[config.mk]
export PLATFORM = asap7
export DESIGN_NAME = q2_sequencer
export DESIGN_NICKNAME = d
export VERILOG_FILES = /design/src/rtl/q2_sequencer.sv
export SDC_FILE = /design/constraint.sdc
export NUM_CORES = 1
export LEC_CHECK = 0
export BUFFER_PORTS_ARGS = -buffer_cell BUFx2_ASAP7_75t_R
export CAP_MARGIN = 15
export CORE_MARGIN = 1
export CORE_UTILIZATION = 47
export CORNER = BC
export CTS_BUF_LIST = BUFx2_ASAP7_75t_R
export DETAILED_ROUTE_END_ITERATION = 8
export PLACE_DENSITY = 0.78
export SLEW_MARGIN = 40
export SYNTH_ARGS = -nofsm -noshare
export SYNTH_HDL_FRONTEND = slang
export SYNTH_SLANG_ARGS = --single-unit
[constraint.sdc]
# times in ps, capacitances in fF
create_clock -name clk -period 150 [get_ports clk]
set_input_delay 7.5 -clock clk [delete_from_list [all_inputs] [get_ports clk]]
set_output_delay 7.5 -clock clk [all_outputs]
set_load 1 [all_outputs]
[src/rtl/q2_sequencer.sv]
// q2_sequencer -- machine-state sequencer for the Q2 CPU.
//
// Walks each instruction through FETCH, DEREF, LOAD, EXEC (two clocks each,
// phase A then a phase B commit clock with ws=1) and an 8-cycle ALU shift.
// The instruction byte is latched from dbus on the edge that ends FETCH
// phase B. Front-panel run/step gating parks the machine at FETCH phase A.
//
// Ports:
//   clk, rst           clock, synchronous active-high reset
//   run                level: 1 = free-run, 0 = halt at next FETCH
//   step               pulse: while halted, run exactly one instruction
//   dbus[7:0]          instruction byte, sampled at the end of FETCH phase B
//   s0/ns0, s1/ns1     {s1,s0}: 00 FETCH, 01 DEREF, 10 LOAD, 11 EXEC (00 in ALU)
//   s2, s3             ALU shift: s2 on cycles 0-6, s3 on cycle 7
//   ws                 write strobe (commit clock of a state)
//   o0..o2 / no0..no2  latched opcode dbus[7:5] and complements
//   deref              latched indirect bit dbus[4]
//   halted             parked at FETCH phase A waiting for run/step
module q2_sequencer (
   input  logic       clk,
   input  logic       rst,
   input  logic       run,
   input  logic       step,
   input  logic [7:0] dbus,
   output logic       s0,
   output logic       ns0,
   output logic       s1,
   output logic       ns1,
   output logic       s2,
   output logic       s3,
   output logic       ws,
   output logic       o0,
   output logic       no0,
   output logic       o1,
   output logic       no1,
   output logic       o2,
   output logic       no2,
   output logic       deref,
   output logic       halted
);

   typedef enum logic [2:0] {
      ST_FETCH = 3'd0,
      ST_DEREF = 3'd1,
      ST_LOAD  = 3'd2,
      ST_EXEC  = 3'd3,
      ST_ALU   = 3'd4
   } state_t;

   state_t     state_q, state_d;
   logic       phase_q, phase_d;        // 0 = phase A, 1 = phase B
   logic [2:0] alu_cnt_q, alu_cnt_d;
   logic [2:0] op_q, op_d;
   logic       deref_q, deref_d;
   logic       pend_q, pend_d;          // one-shot step request
   logic       step_prev_q, step_prev_d;
   logic       halted_q, halted_d;

   logic       step_rise;
   logic       leave_fetch_a;

   always_comb begin
      state_d       = state_q;
      phase_d       = phase_q;
      alu_cnt_d     = alu_cnt_q;
      op_d          = op_q;
      deref_d       = deref_q;
      pend_d        = pend_q;
      step_prev_d   = step;
      leave_fetch_a = 1'b0;
      step_rise     = step & ~step_prev_q;

      case (state_q)
         ST_FETCH: begin
            if (!phase_q) begin
               if (run || pend_q) begin
                  phase_d       = 1'b1;
                  leave_fetch_a = 1'b1;
               end
            end else begin
               // Exit decision uses the bits being latched on this edge.
               op_d    = dbus[7:5];
               deref_d = dbus[4];
               phase_d = 1'b0;
               if (dbus[4])      state_d = ST_DEREF;
               else if (!dbus[7]) state_d = ST_LOAD;
               else              state_d = ST_EXEC;
            end
         end
         ST_DEREF: begin
            if (!phase_q) phase_d = 1'b1;
            else begin
               phase_d = 1'b0;
               state_d = op_q[2] ? ST_EXEC : ST_LOAD;
            end
         end
         ST_LOAD: begin
            if (!phase_q) phase_d = 1'b1;
            else begin
               phase_d = 1'b0;
               state_d = ST_EXEC;
            end
         end
         ST_EXEC: begin
            if (!phase_q) phase_d = 1'b1;
            else begin
               phase_d   = 1'b0;
               alu_cnt_d = 3'd0;
               state_d   = op_q[2] ? ST_FETCH : ST_ALU;
            end
         end
         ST_ALU: begin
            if (alu_cnt_q == 3'd7) begin
               alu_cnt_d = 3'd0;
               state_d   = ST_FETCH;
            end else begin
               alu_cnt_d = alu_cnt_q + 3'd1;
            end
         end
         default: begin
            state_d   = ST_FETCH;
            phase_d   = 1'b0;
            alu_cnt_d = 3'd0;
         end
      endcase

      // Pending step: consumed when FETCH A is left, armed by a fresh rising
      // edge of step while halting, and overridden by run.
      if (leave_fetch_a)      pend_d = 1'b0;
      if (step_rise && !run)  pend_d = 1'b1;
      if (run)                pend_d = 1'b0;

      halted_d = (state_d == ST_FETCH) && !phase_d && !run && !pend_d;
   end

   always_ff @(posedge clk) begin
      if (rst) begin
         state_q     <= ST_FETCH;
         phase_q     <= 1'b0;
         alu_cnt_q   <= 3'd0;
         op_q        <= 3'd0;
         deref_q     <= 1'b0;
         pend_q      <= 1'b0;
         step_prev_q <= step;
         halted_q    <= !run;
      end else begin
         state_q     <= state_d;
         phase_q     <= phase_d;
         alu_cnt_q   <= alu_cnt_d;
         op_q        <= op_d;
         deref_q     <= deref_d;
         pend_q      <= pend_d;
         step_prev_q <= step_prev_d;
         halted_q    <= halted_d;
      end
   end

   // Outputs decode only flop state, so there is no path from the inputs.
   assign s0     = (state_q == ST_DEREF) || (state_q == ST_EXEC);
   assign s1     = (state_q == ST_LOAD)  || (state_q == ST_EXEC);
   assign s2     = (state_q == ST_ALU) && (alu_cnt_q != 3'd7);
   assign s3     = (state_q == ST_ALU) && (alu_cnt_q == 3'd7);
   assign ws     = (state_q == ST_ALU) ? (alu_cnt_q == 3'd7) : phase_q;
   assign ns0    = ~s0;
   assign ns1    = ~s1;
   assign o0     = op_q[0];
   assign o1     = op_q[1];
   assign o2     = op_q[2];
   assign no0    = ~op_q[0];
   assign no1    = ~op_q[1];
   assign no2    = ~op_q[2];
   assign deref  = deref_q;
   assign halted = halted_q;

endmodule
==> summary.md, run 1 <==
| Metric | Value |
|---|---|
| Status | `finished with violations` |
| Failing checks | `setup timing` |
| Drt initial violations | `19` |
| Ys flop type | `DFFHQNx1` |
| Simple-gate area share of the yosys netlist | `about 28%` |
| Post-synthesis adder-cell area fraction | `0%` |
| Worst-case clock buffer depth | `2` |
| Drt drc | `0` |
| Distinct cells, synth | `22` |
| WL M2 | `74 um` |
| Final WL | `222 um` |
| Yosys reg bits | `14` |
| Initial Util | `49.0%` |
| Post-DR wirelength/cell | `1.28 um` |
| Xor/xnor cell area share of the yosys netlist | `0%` |
| Min cycle time layout | `163 ps` |
| Synth-to-Final Area Change | `53.4%` |
| GPL Wtd Cong | `0.470` |
| Hold crit path type | `in2reg` |
| Synth warn | `1` |
| Most frequent cells after synthesis | `INVx1, DFFHQNx1, NAND2x1` |
| Via density | `5.24` |
| Final WS setup | `-12.5 ps` |
| # rows | `17` |
| Layout Cells excl Fill | `174` |
| CTS tree | `built` |
| Post-Synthesis Cell Area | `10.4 sq um` |
| TritonCTS Buffers | `3` |
| Global-route wire length before repair | `357 um` |
| Clk Tree Root Cell | `BUFx2` |
| Hold Fails Final Rpt | `0` |
| Fillers | `101` |
| Worst VDD drop | `7.01 mV` |
| Worst slew pin tran | `60.8 ps` |
| Die H | `6.71 um` |
| Fin Clk Skew | `1.90 ps` |
| PD cells | `22500 nW/um^2` |
| Synth area leaders | `DFFHQNx1, INVx1, NAND2x1` |
| Pre-CTS worst setup slack | `-5.70 ps` |
| Worst EP required | `143 ps` |
| I/O Buffers | `22` |
| Most area-hungry cell type in the Yosys netlist | `DFFHQNx1` |
| Vias in the first global route | `871` |
| Via count | `912` |
| Clock sinks | `14` |
| Worst Path Max Fanout | `4` |
| Max Slew Vio Count | `0` |
| Share of cells above drive strength 1 | `59.3%` |
| Worst Hold Slack | `roughly 4.6 ps` |
| GRT Residual Overflow | `0` |
| Placed insts | `153` |
| Core Util, Final | `75.1%` |
| Routed Antenna Nets | `0` |
| DR top layer | `M5` |
| CP Class | `reg2out` |
| Synth top area share | `about two fifths` |
| Die area | `45.1 sq um` |
| Diodes inserted | `0` |
| Setup Viol. Count Final | `9` |
| Unrepaired setup endpoints after global routing | `true` |
| Fin crit share | `108%` |
| Seq/Total Area, Yosys | `39.1%` |
| Static Leak | `approximately 0.012 uW` |
| Core box area | `21.3 sq um` |
| Routed M3 length | `111 um` |
| Post-synthesis async set-or-reset flop share | `0%` |
| Largest family of logic cells by synthesized area | `simple AND/OR/NAND/NOR gates` |
| Die Span X | `6.71 um` |
| H-Tree Depth | `1` |
| R2r setup slk | `-10 ps` |
| Fin nets | `between 150 and 200` |
| Syn Inst Count | `87` |
| Compound-Gate Fraction of Synth Area | `about a fifth` |
| Largest net degree at the start of global routing | `9` |
| Max_slew headroom | `81.0%` |
| MaxCap Viol Count | `0` |
| Global Route Usage Sum | `6.46%` |
| Pre-Repair DR Iteration Count | `2` |
| Cell with the most instances after synthesis | `INVx1` |
| Syn_area_per_cell | `0.120 sq um` |
| Max Clk Rate | `6.15 GHz` |
| Critical Path End Type | `output port` |
| Worst-path clk slew | `20 ps` |
| Skew-Pair Late Insertion Delay | `32 ps` |
| CP startpoint kind | `flip-flop` |
| Hpwl dp | `about 150 um` |
| IO Pins | `27` |
| WP data arrival | `155 ps` |
| DR WL M4 | `around 23 um` |
| Net Count, Synth | `99` |
## stage by stage
| step | total power (uW) | setup TNS, ps | area [sq um] |
|---|---|---|---|
| global placement | 264 | -4.80 | 13.9 |
| detailed placement | 266 | -7.85 | 13.9 |
| floorplan | 230 | -4.54 | 10.5 |
| CTS | 358 | -50.8 | 16.0 |
| finish | 360 | -66.4 | 16.0 |
| global route | 370 | -110 | 16.0 |
## path summary, 6_finish.rpt
check / depth (start not counted) / start / end
worst min-delay path: 4 / run / pend_q$_SDFF_PP0_
worst min register to register: 2 / alu_cnt_q[2]$_SDFFE_PP0P_ / alu_cnt_q[2]$_SDFFE_PP0P_
worst max-delay path: 5 / state_q[2]$_SDFF_PP0_ / ws
worst max register to register: 7 / state_q[2]$_SDFF_PP0_ / halted$_DFF_P_
## area by class of cell
cell class                 instances  area [sq um]  share of cell area [%]
multi-input combinational         49          5.16                    32.2
timing repair buffer              54          4.53                    28.3
sequential                        14          4.13                    25.8
tap                               34         0.991                    6.19
inverter                          19         0.919                    5.74
clock buffer                       3         0.219                    1.37
clock inverter                     1        0.0583                   0.364
## sequential cells by signal (all words and copies together), names as in the netlist
signal / flops
step_prev_q: 1
pend_q: 1
deref: 1
halted: 1
phase_q: 1
alu_cnt_q: 3
op_q: 3
state_q: 3
## power breakdown
part           switching, uW  internal, uW
logic                   45.8          66.9
clock network           49.6          29.3
registers               12.6           156
## worst max-delay path, stage by stage, from the launching register on
cell and delay (ps):
DFFHQNx2 52, BUFx6f 18, OR2x2 18, BUFx6f 13, AOI21x1 8, BUFx3 13
## cells by family (layout without fill, tap and decap cells)
| family | after synthesis | count (layout) |
|---|---|---|
| simple gates | 31 | 31 |
| buf+inv | 24 | 77 |
| compound gates | 18 | 18 |
| flops | 14 | 14 |
## layout by cell type, fill, tap and decap left out
cell	synthesis	final
AO21x1	5	5
AOI21x1	3	3
AND3x1	1	1
INVx3	0	1
DFFHQNx2	0	3
INVx2	0	2
OR3x1	6	5
OR3x2	0	1
NAND3x1	1	1
DFFHQNx1	14	11
INVx1	18	16
NAND2x2	0	3
OA21x2	1	1
AND4x1	2	1
NAND2x1	9	6
AND2x2	2	2
BUFx3	0	21
BUFx6f	3	4
INVx4	1	1
BUFx2	2	32
OA211x2	6	6
AND4x2	1	2
NOR2x1	7	6
OAI21x1	1	1
NOR2x2	1	2
OR2x2	1	1
OA22x2	1	1
AO221x1	1	1
## timing repair
item | CTS | global route
endpoints found under the hold margin | 8 | 0
gates resized for setup | 14 | 1
setup endpoints to repair | 7 | 16
setup buffers | 7 | 0
cloned | 0 | 0
hold buffers | 10 | 0
pin swaps | 6 | 7
## per-layer routing
layer	up-vias	GRT usage, %
M7	-	0
M6	0	0
M5	0	3.68
M4	20	3.01
M3	48	12.3
M2	461	12.8
M1	383	-
(Power assumes the default switching activity.)
==> run 2, diff against run 1 <==
--- a/config.mk
+++ b/config.mk
@@ -13,6 +13,7 @@
 export CTS_BUF_LIST = BUFx2_ASAP7_75t_R
 export DETAILED_ROUTE_END_ITERATION = 8
 export PLACE_DENSITY = 0.78
+export SKIP_CTS_REPAIR_TIMING = 1
 export SLEW_MARGIN = 40
 export SYNTH_ARGS = -nofsm -noshare
 export SYNTH_HDL_FRONTEND = slang
==> run 2 against run 1 <==
The flow still finishes with violations (setup timing). Global-route usage fell by 0.89 points. Sequential power barely moved. Clock-buffer cell count did not move. Register-to-register slack improved by 4 ps. Clock power barely moved. Final cell count fell by 1.7%. Design area fell by 1.3%. Sequential share of layout area rose by 0.43 points. Critical endpoint unchanged.
==> summary.md, run 2 (synthesized netlist as in run 1, its figures left out) <==
| Metric | Value |
|---|---|
| Synth-to-Final Area Change | `51.4%` |
| Hold crit path type | `in2reg` |
| Worst-path clk slew | `20 ps (about the same)` |
| Global Route Usage Sum | `5.56% (-0.89 points)` |
| Most frequent cells in the layout | `BUFx2, BUFx3, INVx1` |
| Initial Util | `49.0% (unchanged)` |
| WL M2 | `73 um (-1.4%)` |
| Final instance area | `15.8 sq um (-1.3%)` |
| Clk Tree Root Cell | `BUFx2` |
| Unrepaired setup endpoints after global routing | `true` |
| Min cycle time layout | `168 ps (+5.68 ps)` |
| Share of cells above drive strength 1 | `59.1% (-0.16 points)` |
| Diodes inserted | `0 (unchanged)` |
| Max_slew headroom | `89.8% (+8.8 points)` |
| Failing checks | `setup timing` |
| Crit path buffers/inverters | `3 (unchanged)` |
| Drt initial violations | `14 (-5)` |
| CP most frequent cell | `BUFx3` |
| Worst-case clock buffer depth | `2 (unchanged)` |
| CP delay by family, top | `flip-flops` |
| Fin Clk Skew | `2.36 ps (+0.454 ps)` |
| H-Tree Depth | `1 (unchanged)` |
| Fin nets | `150 (-2.0%)` |
| Max Slew Vio Count | `0 (unchanged)` |
| Final WS setup | `-18.2 ps (-5.68 ps)` |
| Routed Antenna Nets | `0 (unchanged)` |
| Dpl cell area | `13.9 sq um (unchanged)` |
| GPL Wtd Cong | `0.470 (unchanged)` |
| Largest net degree at the start of global routing | `9 (unchanged)` |
| Max Clk Rate | `5.95 GHz (-3.4%)` |
| Skew-Pair Late Insertion Delay | `33 ps (about the same)` |
| Via density | `5.19 (-1.0%)` |
| GRT Residual Overflow | `0 (unchanged)` |
| WP data arrival | `161 ps (+6 ps)` |
| CP cell instances | `INVx4 > AND4x2 > BUFx3 > AOI21x1 > BUFx3` |
| Worst slew pin tran | `32.6 ps (-28.2 ps)` |
| Die H | `6.71 um (unchanged)` |
| Critical Path End Type | `output port` |
| Worst VDD drop | `5.80 mV (-17%)` |
| TritonCTS Buffers | `3 (unchanged)` |
| Hpwl dp | `154 um (unchanged)` |
| Global-route wire length before repair | `304 um (-15%)` |
| IO Pins | `27 (unchanged)` |
| MaxCap Viol Count | `0 (unchanged)` |
| Fin crit share | `112% (+3.8 points)` |
| Core box area | `21.3 sq um (unchanged)` |
| Setup Viol. Count Final | `8 (-1)` |
| Most common cell after layout, fill and taps aside | `BUFx2` |
| Die Span X | `6.71 um (unchanged)` |
| Top Registers | `alu_cnt_q (3), op_q (3), state_q (3)` |
| Worst EP required | `143 ps (about the same)` |
| Pre-Repair DR Iteration Count | `2 (unchanged)` |
| Post-DR wirelength/cell | `1.21 um (-5.1%)` |
| PD cells | `22300 nW/um^2 (-0.91%)` |
| Pre-CTS worst setup slack | `-5.70 ps (unchanged)` |
| Static Leak | `0.0116 uW (+0.30%)` |
| Via count | `887 (-2.7%)` |
| Status | `finished with violations` |
| DR WL M4 | `20 um (-13%)` |
| CP peak stage delay | `55 ps (+3 ps)` |
| Clock sinks | `14 (unchanged)` |
| # rows | `17 (unchanged)` |
| Vias in the first global route | `804 (-7.7%)` |
| Placed insts | `153 (unchanged)` |
| CP startpoint kind | `flip-flop` |
| Routed M3 length | `97 um (-13%)` |
| Die area | `45.1 sq um (unchanged)` |
| Fillers | `111 (+9.9%)` |
| Hold Fails Final Rpt | `0 (unchanged)` |
| I/O Buffers | `22 (unchanged)` |
| Final WL | `207 um (-6.8%)` |
| Layout Cells excl Fill | `171 (-1.7%)` |
| CP Class | `reg2out` |
| Drt drc | `0 (unchanged)` |
| Worst Path Max Fanout | `5 (+1)` |
| Crit-path slowest cell | `DFFHQNx2` |
| CTS tree | `built` |
==> run 2: changes by cell type in the layout (fill, tap and decap cells not counted) <==
cell      previous run  this run
INVx2                2         4
INVx1               16        15
INVx3                1         0
BUFx2               32        29
NOR2x2               2         1
DFFHQNx2             3         4
DFFHQNx1            11        10
AND2x2               2         1
NOR2x1               6         7
AND2x4               0         1
==> run 2: per-stage QoR <==
step	setup TNS, ps	util [%]	hold slack (ps)	power, uW
after floorplan	-4.54	-	-1.70	230
after global routing	-102	74.1	4.04	363
final	-72.3	74.1	4.19	352
after global placement	-4.80	65.0	10.8	264
after detailed placement	-7.85	65.0	10.8	266
after CTS	-72.1	66.3	-25.6	339
==> run 2: worst paths after layout <==
check / from / to / slack (ps) / depth (start not counted)
worst max register to register: state_q[2]$_SDFF_PP0_ / halted$_DFF_P_ / -6 / 6
worst max-delay path: state_q[2]$_SDFF_PP0_ / ws / -18 / 5
worst min-delay path: run / pend_q$_SDFF_PP0_ / 4 / 4
worst min register to register: alu_cnt_q[2]$_SDFFE_PP0P_ / alu_cnt_q[2]$_SDFFE_PP0P_ / 49 / 2
==> run 2: layout make-up <==
cell class | instances | area (sq um) | area share (%)
Clock buffer | 3 | 0.219 | 1.38
Clock inverter | 1 | 0.0583 | 0.369
Sequential cell | 14 | 4.14 | 26.2
Inverter | 19 | 0.919 | 5.81
Tap cell | 34 | 0.991 | 6.27
Timing Repair Buffer | 51 | 4.32 | 27.3
Multi-Input combinational cell | 49 | 5.16 | 32.7
==> run 2: worst min-delay path: stages <==
cell	delay, ps
BUFx2	10
BUFx2	12
BUFx2	12
NOR2x1	7
==> run 2: per-layer routing <==
layer	vias to the layer above	global-route usage [%]	part of all wire, %
M6	0	0	0
M7	-	0	0
M5	0	3.98	7.7
M3	38	9.82	47
M2	451	10.9	35
M4	21	3.01	9.7
M1	377	-	-
==> run 2: power by group <==
part	total (uW)	internal, uW	switching (uW)	leakage [uW]
Clock	79.1	29.2	49.9	0.000163
Combinational	105	61.4	43.2	0.00896
Sequential	168	156	12.2	0.00244
==> run 3, diff against run 2 <==
--- a/config.mk
+++ b/config.mk
@@ -13,6 +13,7 @@
 export CTS_BUF_LIST = BUFx2_ASAP7_75t_R
 export DETAILED_ROUTE_END_ITERATION = 8
 export PLACE_DENSITY = 0.78
+export SETUP_SLACK_MARGIN = 2.0
 export SKIP_CTS_REPAIR_TIMING = 1
 export SLEW_MARGIN = 40
 export SYNTH_ARGS = -nofsm -noshare
==> run 3 against run 2 <==
Largest cell class unchanged. Critical path type unchanged. Critical endpoint unchanged. Design area grew 0.55%. Power grew 0.12%. Routed wire length shrank 0.48%. The flow still finishes with violations (setup timing).
==> summary.md, run 3 (synthesized netlist as in run 1, its figures left out) <==
| Metric | Value |
|---|---|
| Fin nets | `151 (+0.67%)` |
| Hold crit path type | `in2reg` |
| Unrepaired setup endpoints after global routing | `true` |
| GPL Wtd Cong | `0.470 (unchanged)` |
| Worst-case clock buffer depth | `2 (unchanged)` |
| Drt initial violations | `18 (+4)` |
| Worst r2r src | `state_q[2]$_SDFF_PP0_` |
| Global Route Usage Sum | `5.56% (unchanged)` |
| Crit path from | `state_q[2]$_SDFF_PP0_` |
| Most frequent cells in the layout | `BUFx2, BUFx3, INVx1` |
| Switching Fraction | `29.6% (-0.29 points)` |
| CP Class | `reg2out` |
| Most common cell after layout, fill and taps aside | `BUFx2` |
| Max_slew headroom | `89.8% (about the same)` |
| Top Registers | `alu_cnt_q (3), op_q (3), state_q (3)` |
| R2r setup slk | `-5 ps (about the same)` |
| Worst Path Max Fanout | `5 (unchanged)` |
| Final WL | `206 um (-0.48%)` |
| # rows | `17 (unchanged)` |
| Vias in the first global route | `804 (unchanged)` |
| Skew-Pair Late Insertion Delay | `32 ps (about the same)` |
| WP data arrival | `160 ps (about the same)` |
| Static Leak | `0.0117 uW (+1.0%)` |
| Clk Tree Root Cell | `BUFx2` |
| Max Slew Vio Count | `0 (unchanged)` |
| MaxCap Viol Count | `0 (unchanged)` |
| Min cycle time layout | `168 ps (-0.616 ps)` |
| Setup Viol. Count Final | `8 (unchanged)` |
| Die Span X | `6.71 um (unchanged)` |
| Worst slew pin tran | `32.7 ps (+0.0970 ps)` |
| IO Pins | `27 (unchanged)` |
| Final WS setup | `-17.6 ps (+0.616 ps)` |
| Sequential power share | `47.7% (about the same)` |
| Die H | `6.71 um (unchanged)` |
| Synth-to-Final Area Change | `52.2%` |
| Max Clk Rate | `5.97 GHz (+0.37%)` |
| Worst VDD drop | `5.77 mV (-0.50%)` |
| CP startpoint kind | `flip-flop` |
| Worst EP required | `143 ps (about the same)` |
| PD cells | `22200 nW/um^2 (-0.43%)` |
| Drt drc | `0 (unchanged)` |
| Worst Hold Slack | `4.45 ps (+0.257 ps)` |
| Switching Power | `104 uW (-0.84%)` |
| Status | `finished with violations` |
| Initial Util | `49.0% (unchanged)` |
| Global-route wire length before repair | `304 um (unchanged)` |
| CTS tree | `built` |
| Diodes inserted | `0 (unchanged)` |
| Fin crit share | `112% (-0.41 points)` |
| Crit path to | `ws` |
| Hold Fails Final Rpt | `0 (unchanged)` |
| Combinational power share | `30.2% (+0.5 points)` |
| Core Util, Final | `74.6% (+0.41 points)` |
| Worst-path clk slew | `19 ps (about the same)` |
| H-Tree Depth | `1 (unchanged)` |
| Clock sinks | `14 (unchanged)` |
| Via density | `5.21 (+0.43%)` |
| Clock share of power | `22.1% (-0.4 points)` |
| Die area | `45.1 sq um (unchanged)` |
| Share of cells above drive strength 1 | `59.4% (+0.30 points)` |
| TritonCTS Buffers | `3 (unchanged)` |
| Critical Path End Type | `output port` |
| Fillers | `110 (-0.90%)` |
| Hpwl dp | `154 um (unchanged)` |
| GRT Residual Overflow | `0 (unchanged)` |
| Routed Antenna Nets | `0 (unchanged)` |
| FF-to-FF path depth | `6 (unchanged)` |
| Reg2reg end | `halted$_DFF_P_` |
| Failing checks | `setup timing` |
| Internal | `248 uW (+0.53%)` |
| I/O Buffers | `22 (unchanged)` |
| Fin Clk Skew | `2.08 ps (-0.277 ps)` |
| Post-DR wirelength/cell | `1.20 um (-1.1%)` |
| Largest net degree at the start of global routing | `9 (unchanged)` |
| Via count | `896 (+1.0%)` |
| Core box area | `21.3 sq um (unchanged)` |
| Pre-Repair DR Iteration Count | `2 (unchanged)` |
==> run 3: cell count changes in the layout (fill, tap and decap cells not counted), sizes merged <==
cell,before,now
BUF,54,55
==> run 3: routing by layer <==
| layer | vias up | routed length, um | global-route usage, % |
|---|---|---|---|
| M7 | - | 0 | 0 |
| M6 | 0 | 0 | 0 |
| M5 | 0 | 16 | 3.98 |
| M4 | 21 | 20 | 3.01 |
| M3 | 42 | 97 | 9.82 |
| M2 | 454 | 71 | 10.9 |
| M1 | 379 | - | - |
==> run 3: power by group through the flow <==
stage | Sequential (uW) | Clock (uW) | Combinational (uW)
after floorplan | 172 | 0 | 58.4
after global placement | 173 | 0 | 91.6
after detailed placement | 173 | 0 | 92.5
after CTS | 168 | 78.0 | 92.8
after global routing | 169 | 84.1 | 112
final | 168 | 78.0 | 106
==> run 3: worst min-delay path by stage <==
stage / startpoint / to / slack, ps / depth (start not counted)
final: run / pend_q$_SDFF_PP0_ / 4 / 4
after global routing: run / pend_q$_SDFF_PP0_ / 4 / 4
after CTS: step / step_prev_q$_DFF_P_ / -26 / 1
after detailed placement: step / step_prev_q$_DFF_P_ / 11 / 1
after global placement: step / step_prev_q$_DFF_P_ / 11 / 1
after floorplan: step / step_prev_q$_DFF_P_ / -2 / 0
==> run 3: through the flow <==
| step | setup WS [ps] | instance area (sq um) | cells | setup TNS [ps] | power [uW] |
|---|---|---|---|---|---|
| 3_3_place_gp | -4.70 | 13.9 | 153 | -4.80 | 264 |
| 4_1_cts | -27.0 | 14.1 | 157 | -72.1 | 339 |
| 6_report | -17.6 | 15.9 | 172 | -65.9 | 352 |
| 5_1_grt | -23.3 | 15.9 | 172 | -102 | 364 |
| 2_1_floorplan | -4.54 | 10.5 | 87 | -4.54 | 230 |
| 3_5_place_dp | -5.70 | 13.9 | 153 | -7.85 | 266 |
==> run 3: worst max-delay path, cell delays in order, from the launching register on <==
cell      delay [ps]
DFFHQNx2          55
INVx4              9
AND4x2            28
BUFx3             15
AOI21x1            6
BUFx3             13
==> run 3: cell type report <==
class	instances	area [sq um]	share of cell area, %
Tap cell	34	0.991	6.24
Multi-Input combinational cell	49	5.16	32.5
Clock inverter	1	0.0583	0.367
Timing Repair Buffer	52	4.40	27.7
Sequential cell	14	4.14	26.1
Inverter	19	0.919	5.78
Clock buffer	3	0.219	1.38
